### src/rtl/reg_writeback_if.sv
// Scalar and vector result handshakes into the writeback stage.
// The master offers results and the slave (reg_writeback) grants them.
interface reg_writeback_if;
  logic         s_valid;
  logic [3:0]   s_addr;
  logic [7:0]   s_data;
  logic         s_ready;
  logic         v_valid;
  logic [3:0]   v_addr;
  logic [191:0] v_data;
  logic         v_ready;

  modport master (
    output s_valid, s_addr, s_data,
    output v_valid, v_addr, v_data,
    input  s_ready, v_ready
  );

  modport slave (
    input  s_valid, s_addr, s_data,
    input  v_valid, v_addr, v_data,
    output s_ready, v_ready
  );
endinterface

### src/rtl/reg_writeback.sv
// Writeback stage: round-robin scalar/vector merge into a 4-deep FIFO.
// Define WB_SCOREBOARD_EN to build the per-register pending flags.
module reg_writeback (
  input  logic             clk,
  input  logic             rst,
  reg_writeback_if.slave   wb,
  input  logic             rf_stall,
  output logic             Reg_write,
  output logic [3:0]       A3,
  output logic [191:0]     WD3,
  output logic             desType,
  output logic [5:0]       pend_e,
  output logic [5:0]       pend_v,
  output logic             err_addr
);

  logic         typ_q  [4];
  logic [3:0]   addr_q [4];
  logic [191:0] data_q [4];

  logic [1:0] wptr_q, wptr_d;
  logic [1:0] rptr_q, rptr_d;
  logic [2:0] cnt_q, cnt_d;
  logic       rr_q, rr_d;
  logic       err_q, err_d;

  logic         full, busy, acc, push, pop, contest;
  logic         in_typ;
  logic [3:0]   in_addr;
  logic [191:0] in_data;

  assign full = (cnt_q == 3'd4);
  assign busy = (cnt_q != 3'd0);

  // Ready is forced low in reset so nothing is granted against held state.
  assign wb.s_ready = !rst && !full && wb.s_valid
                      && !(wb.v_valid && rr_q);
  assign wb.v_ready = !rst && !full && wb.v_valid
                      && !(wb.s_valid && !rr_q);

  assign contest = wb.s_valid && wb.v_valid && !full;
  assign acc     = wb.s_ready || wb.v_ready;

  assign in_typ  = wb.v_ready;
  assign in_addr = wb.v_ready ? wb.v_addr : wb.s_addr;
  assign in_data = wb.v_ready ? wb.v_data
                              : {184'd0, wb.s_data};

  assign push = acc && (in_addr <= 4'd5);
  assign pop  = Reg_write;

  assign Reg_write = busy && !rf_stall;
  assign A3        = busy ? addr_q[rptr_q] : 4'd0;
  assign WD3       = busy ? data_q[rptr_q] : 192'd0;
  assign desType   = busy ? typ_q[rptr_q]  : 1'b0;
  assign err_addr  = err_q;

  always_comb begin
    wptr_d = wptr_q;
    rptr_d = rptr_q;
    cnt_d  = cnt_q;
    rr_d   = rr_q;
    err_d  = err_q;
    if (push) wptr_d = wptr_q + 2'd1;
    if (pop)  rptr_d = rptr_q + 2'd1;
    if (push && !pop)      cnt_d = cnt_q + 3'd1;
    else if (!push && pop) cnt_d = cnt_q - 3'd1;
    if (contest) rr_d = !rr_q;
    if (acc && !push) err_d = 1'b1;
  end

  always_ff @(posedge clk or posedge rst) begin
    if (rst) begin
      wptr_q <= 2'd0;
      rptr_q <= 2'd0;
      cnt_q  <= 3'd0;
      rr_q   <= 1'b0;
      err_q  <= 1'b0;
    end else begin
      wptr_q <= wptr_d;
      rptr_q <= rptr_d;
      cnt_q  <= cnt_d;
      rr_q   <= rr_d;
      err_q  <= err_d;
    end
  end

  // Payload storage needs no reset; validity is tracked by cnt/pointers.
  always_ff @(posedge clk) begin
    if (push) begin
      typ_q[wptr_q]  <= in_typ;
      addr_q[wptr_q] <= in_addr;
      data_q[wptr_q] <= in_data;
    end
  end

`ifdef WB_SCOREBOARD_EN
  logic [5:0] pe, pv;
  logic [1:0] off;

  always_comb begin
    pe  = 6'd0;
    pv  = 6'd0;
    off = 2'd0;
    for (int i = 0; i < 4; i++) begin
      off = 2'(i) - rptr_q;
      if ({1'b0, off} < cnt_q) begin
        for (int r = 0; r < 6; r++) begin
          if (addr_q[i] == 4'(r)) begin
            if (typ_q[i]) pv[r] = 1'b1;
            else          pe[r] = 1'b1;
          end
        end
      end
    end
  end

  assign pend_e = pe;
  assign pend_v = pv;
`else
  assign pend_e = 6'd0;
  assign pend_v = 6'd0;
`endif

endmodule
### src/flat_wrapper.sv
// flat-port wrapper written by rule: the top's interface ports become plain ports
module reg_writeback_flat 
  (clk, rst, rf_stall, Reg_write, A3, WD3, desType, pend_e, pend_v, err_addr, wb_s_valid, wb_s_addr, wb_s_data, wb_v_valid, wb_v_addr, wb_v_data, wb_s_ready, wb_v_ready);
  reg_writeback_if wb_i ();
  input  logic clk;
  input  logic rst;
  input  logic rf_stall;
  output logic Reg_write;
  output logic [3:0] A3;
  output logic [191:0] WD3;
  output logic desType;
  output logic [5:0] pend_e;
  output logic [5:0] pend_v;
  output logic err_addr;
  input wire logic [$bits(wb_i.s_valid)-1:0] wb_s_valid;
  input wire logic [$bits(wb_i.s_addr)-1:0] wb_s_addr;
  input wire logic [$bits(wb_i.s_data)-1:0] wb_s_data;
  input wire logic [$bits(wb_i.v_valid)-1:0] wb_v_valid;
  input wire logic [$bits(wb_i.v_addr)-1:0] wb_v_addr;
  input wire logic [$bits(wb_i.v_data)-1:0] wb_v_data;
  output wire logic [$bits(wb_i.s_ready)-1:0] wb_s_ready;
  output wire logic [$bits(wb_i.v_ready)-1:0] wb_v_ready;
  assign wb_i.s_valid = wb_s_valid;
  assign wb_i.s_addr = wb_s_addr;
  assign wb_i.s_data = wb_s_data;
  assign wb_i.v_valid = wb_v_valid;
  assign wb_i.v_addr = wb_v_addr;
  assign wb_i.v_data = wb_v_data;
  assign wb_s_ready = wb_i.s_ready;
  assign wb_v_ready = wb_i.v_ready;
  reg_writeback u_core (.clk(clk), .rst(rst), .wb(wb_i), .rf_stall(rf_stall), .Reg_write(Reg_write), .A3(A3), .WD3(WD3), .desType(desType), .pend_e(pend_e), .pend_v(pend_v), .err_addr(err_addr));
endmodule
### config.mk
export PLATFORM = ihp-sg13g2
export DESIGN_NAME = reg_writeback_flat
export DESIGN_NICKNAME = d
export VERILOG_FILES = /design/src/rtl/reg_writeback_if.sv /design/src/rtl/reg_writeback.sv /design/src/flat_wrapper.sv
export SDC_FILE = /design/constraint.sdc
export NUM_CORES = 1
export LEC_CHECK = 0
export BUFFER_PORTS_ARGS = -buffer_cell sg13g2_buf_2
export CORE_MARGIN = 24
export CORE_UTILIZATION = 52
export CTS_CLUSTER_SIZE = 7
export DETAILED_ROUTE_END_ITERATION = 8
export PLACE_DENSITY = 0.71
export SYNTH_ARGS = -nofsm -noshare
export SYNTH_HDL_FRONTEND = slang
export SYNTH_SLANG_ARGS = --single-unit
### constraint.sdc
create_clock -name clk -period 3.2 [get_ports clk]
set_clock_uncertainty 0.2 [all_clocks]
set_input_delay 0.48 -clock clk [delete_from_list [all_inputs] [get_ports clk]]
set_output_delay 0.48 -clock clk [all_outputs]
set_load 0.05 [all_outputs]
=== Word-level counts from Yosys, hierarchy flattened ===
Memories as Yosys holds them, arrays and structs flattened.
Cells that the tools add are included.

* Memories kept: 3
* Output and inout port bits: 213
* RAM bits: 788
* Bits in registers: 9

{| class="wikitable"
|+ Memories
! memory !! depth !! width !! read ports !! clocked after memory_dff !! wr ports !! line !! source
|-
| u_core.data_q || 4 || 192 || 1 || 0 || 1 || reg_writeback.sv:19 || <nowiki>logic [191:0] data_q [4];</nowiki>
|-
| u_core.addr_q || 4 || 4 || 1 || 0 || 1 || reg_writeback.sv:18 || <nowiki>logic [3:0] addr_q [4];</nowiki>
|-
| u_core.typ_q || 4 || 1 || 1 || 0 || 1 || reg_writeback.sv:17 || <nowiki>logic typ_q [4];</nowiki>
|}

* Eq/ne operators: 1
* Magnitude comparators: 1
* $add $sub $neg: 4
* Reductions and logical operators: 25
* Muxes and demuxes: 9

{| class="wikitable"
|+ Operators with widths
! cell !! number
|-
| 2-to-1 mux 192 bit || 2
|-
| logical AND 1 bit || 14
|-
| logical NOT 1 bit || 8
|-
| 2-to-1 mux 4 bit || 2
|-
| 2-to-1 mux 3 bit || 2
|-
| adder 2 x 1 -> 2 bit, second input constant || 2
|-
| <= comparator 4 x 3 -> 1 bit, second input constant || 1
|-
| adder 3 x 1 -> 3 bit, second input constant || 1
|-
| equality test 3 bit, second input constant || 1
|-
| 2-to-1 mux 1 bit || 3
|-
| nonzero test 3 bit || 1
|-
| subtractor 3 x 1 -> 3 bit, second input constant || 1
|-
| nonzero test 2 bit || 1
|-
| logical OR 1 bit || 1
|}

=== Depth between registers and ports, before layout ===
* Word-level depth: 12
* Mapped depth: 11

=== Least setup slack after synthesis ===
OpenSTA, ideal clock, no wires.

* Path type: reg-to-output
* Start: register u_core.rptr_q[0]
* End: output port WD3[106]
* Arrival time: 1316 ps
* Cell stages (with the launch flop): 6
* Data required time: 2520 ps
* Slack: 1204 ps
* Path through: dfrbpq_1 > buf_2 > buf_1 > buf_1 > mux4_1 > nor2b_1

* Longest elaborated chain between the ends: 2

{| class="wikitable"
|+ RTL lines
! element !! line !! source
|-
| start: declaration || reg_writeback.sv:22 || <nowiki>logic [1:0] rptr_q, rptr_d;</nowiki>
|-
| start signal: assignment || reg_writeback.sv:81 || <nowiki>rptr_q <= rptr_d;</nowiki>
|-
| memory (4 x 192 bit) || -- ||
|-
| 2-to-1 mux 192 bit || reg_writeback.sv:54 || <nowiki>assign WD3 = busy ? data_q[rptr_q] : 192'd0;</nowiki>
|-
| end: declaration || flat_wrapper.sv:10 || <nowiki>output logic [191:0] WD3;</nowiki>
|}

No other way between the ends.

=== Final worst setup path ===
* Start: register u_core.rptr_q[0]
* End: output port WD3[62]

The elaborated chain is that of the path after synthesis.

==> metrics.log <==
[metrics] run status: finished, violations left
[metrics] failing checks: max-fanout violations
[metrics] Final Hold Vio Count: 0
[metrics] max-fanout violation count: 1
[metrics] Routed WL: 125 mm
[metrics] proportion of power drawn by the clock network: 0.269
[metrics] depth of the CTS H-tree: 5
[metrics] Maximum Capacitance Violations: 0
[metrics] number of buffers created by CTS: 163
[metrics] Warnings, synthesis: 1
[metrics] CP max stage cell: mux4_1
[metrics] VDD IR-drop max: 0.00666 V
[metrics] setup repair after global routing missed its margin: no
[metrics] Worst Tran Pin Value: 0.446 ns
[metrics] Floorplan Core Area: 136000 um^2
[metrics] violation count after the first detailed-routing iteration: 766
[metrics] master cell of the clock root buffer: buf_16
[metrics] cts hold-fix bufs: 0
[metrics] number of instances in the synthesized netlist: 2620
[metrics] per-cell via count in the routed design: 5.51
[metrics] Max Freq: 369 MHz
[metrics] hold path start: u_core.addr_q[3][3]
[metrics] crit start category: register
[metrics] wire length of the first global-routing pass: 188 mm
[metrics] Die X-Extent: 419 um
[metrics] number of distinct standard cells referenced by the synthesized netlist: 28
[metrics] R2R setup slack: 0.88 ns
[metrics] mean routed wirelength per cell: 31.9 um
[metrics] number of filler cells placed in the layout: 6152
[metrics] site row count: 97
[metrics] source-to-sink clock delay at the later pin of the worst-skew pair: 0.40 ns
[metrics] final number of setup-violating endpoints: 0
[metrics] area added between synthesis and finish: 19.2%
[metrics] cell area after technology mapping: 71400 um^2
[metrics] crit path cell chain: buf_4 -> buf_1 -> mux4_1 -> nor2b_1 -> buf_2
[metrics] multi-input combinational cell area: 26000 um^2
[metrics] Pre-antenna DRT Iters: 4
[metrics] count of clock tree sinks: 797
[metrics] max-slew violation count: 0
[metrics] pin count of the biggest net entering global routing: 17
[metrics] TAP cells: 0
[metrics] Via Count: 21700
[metrics] half-perimeter wire length after detailed placement: 96.8 mm
[metrics] net load switching power: 9600 uW
[metrics] Pleak: 3.83 uW
[metrics] buffer levels on the longest clock path: 4
[metrics] Critical Setup Path Class: register to output pin
[metrics] reg-to-reg startpoint: u_core.cnt_q[0]
[metrics] post-route clock period utilization: 0.846
[metrics] Endpoint, Worst Hold: u_core.addr_q[3][3]
[metrics] cts repair resizes: 0
[metrics] final net count: 4128
[metrics] number of cells on the worst hold path: 1
[metrics] number of global-route vias before repair: 24900
[metrics] DIE AREA: 175000 um^2
[metrics] number of antenna-violating nets in the routed design: 0
[metrics] final antenna diode count: 0
[metrics] type of the most critical hold path: register to register
[metrics] total track usage: 0.0912
[metrics] Buffers on Ports: 413
[metrics] clock tree from TritonCTS: built
[metrics] residual DRC count: 0
[metrics] combinational cell fraction of total power: 0.265
[metrics] number of cells after detailed placement: 3750
[metrics] critical path's largest stage delay: 0.41 ns
[metrics] commonest cells after routing, fill and taps aside: mux2_1, dfrbpq_1, tiehi, buf_2, buf_1
[metrics] Core Util, Final: 0.627
[metrics] Sequential Area: 39000 um^2
[metrics] Final Instance Count excl. Fillers: 3928
[metrics] peak fanout along the critical path: 8
[metrics] Seq/Total Area, Yosys: 0.547
[metrics] Power Dens Cells: 498 nW/um^2
[metrics] design internal power: 32900 uW
[metrics] sw frac: 0.226
[metrics] shortest period the worst path allows: 2.71 ns
[metrics] Ports: 426
[metrics] fraction of layout instances using a drive strength above 1: 0.166
[metrics] antenna violations before repair: 0
[metrics] Synth Flop Type: dfrbpq_1
[metrics] clock edge transition at the registers on the reported setup and hold paths: 0.02 ns
[metrics] max_slew headroom: 0.822
[metrics] CP arrival: 2.03 ns
[metrics] count of state elements after synthesis: 797
[metrics] depth of the worst register-to-register path: 9
[metrics] part of the total power dissipated in sequential elements: 0.467
[metrics] starting density of the core: 0.526
[metrics] weighted congestion at the end of routability-driven global placement: 0.545
[metrics] overall die height: 419 um
[metrics] Post-Syn Area per Cell: 27.3 um^2
[metrics] endpoint type of the worst setup path: output pin
[metrics] setup fix buffers added after clock tree synthesis: 0
[metrics] Worst Path Required: 2.52 ns
[metrics] R2R Path End: u_core.data_q[3][76]
[metrics] setup_tns: 0 ns
[metrics] overall overflow remaining after global route: 0
[cell families after synthesis]
kind of cell              Yosys count  share of synthesized area
buffers and inverters             395                     0.0893
DFF                               797                      0.547
muxes                             994                      0.307
and+or+nand+nor                   408                     0.0525
xor gates and xnor gates            6                    0.00122
AOI/OAI and AO/OA                  18                    0.00267
other                               2                   0.000203
[per-stage QoR]
stage | total power [uW] | setup WS, ns | instance area [um^2] | hold WS (ns)
2_1_floorplan | 28800 | 1.20 | 77200 | 0.0548
3_3_place_gp | 31100 | 0.667 | 77200 | 0.0654
3_5_place_dp | 31300 | 0.638 | 77200 | 0.0678
4_1_cts | 42700 | 0.354 | 85200 | 0.0329
5_1_grt | 43900 | 0.292 | 85200 | 0.0506
6_report | 42500 | 0.493 | 85200 | 0.0715
[cells in the mapped netlist (2+ instances only)]
library cell	n	area, um^2
nor2b_1	201	1820
a21o_1	3	38.1
buf_1	258	1870
nor2_1	2	14.5
o21ai_1	2	18.1
and3_1	2	25.4
nand2_1	3	21.8
buf_16	88	3990
and2_1	186	1690
buf_2	34	308
xnor2_1	5	72.6
nor4_2	4	87.1
mux4_1	197	7510
buf_4	2	29.0
mux2_1	797	14500
nand2b_1	2	18.1
a221oi_1	3	43.5
buf_8	6	142
a21oi_1	10	90.7
inv_1	7	38.1
dfrbpq_1	797	39000
nor3_1	5	45.4
[worst max-delay path, delay by kind of cell, from the launching register on]
family	cells	cell delay [ns]
buffers and inverters	3	0.75
DFF	1	0.36
muxes	1	0.41
and+or+nand+nor	1	0.11
[area by class of cell]
cell class | instances | share of cell area
tie cells | 800 | 0.0682
multi-input cells | 1426 | 0.305
flip-flops and latches | 797 | 0.458
inverters | 7 | 0.000447
clock inverters | 1 | 0.0000639
clock buffers | 177 | 0.0942
repair buffers | 720 | 0.0736
[how the worst max path moves through the flow]
stage	slack, ns	start	cells past startpoint	endpoint
3_5_place_dp	0.64	wb_s_valid	9	u_core.data_q[3][76]
6_report	0.49	u_core.rptr_q[0]	5	WD3[62]
2_1_floorplan	1.20	u_core.rptr_q[0]	5	WD3[106]
4_1_cts	0.35	u_core.rptr_q[0]	5	WD3[62]
5_1_grt	0.29	u_core.rptr_q[0]	5	WD3[62]
3_3_place_gp	0.67	rst	9	u_core.data_q[3][31]
[power groups by stage]
stage | Combinational, uW | Clock [uW] | Sequential (uW)
finish | 11200 | 11400 | 19800
global route | 12000 | 11900 | 20100
CTS | 11400 | 11500 | 19800
detailed placement | 11300 | 0 | 19900
global placement | 11200 | 0 | 19900
floorplan | 9370 | 0 | 19400
[per-layer routing]
metal   up-vias  track usage  wire [um]
Metal3      116        0.150      56100
Metal1    11800            -          -
Metal2     9733        0.220      68300
Metal4        4     0.000545        868
Metal5        -            0         13
[flip-flops by register name, indices dropped and copies added (netlist names)]
signal and flops:
u_core.rptr_q 2, u_core.cnt_q 3, u_core.data_q 768, u_core.err_addr 1, u_core.wptr_q 2, u_core.rr_q 1, u_core.typ_q 4, u_core.addr_q 16
Power figures use the tool's default switching activity.
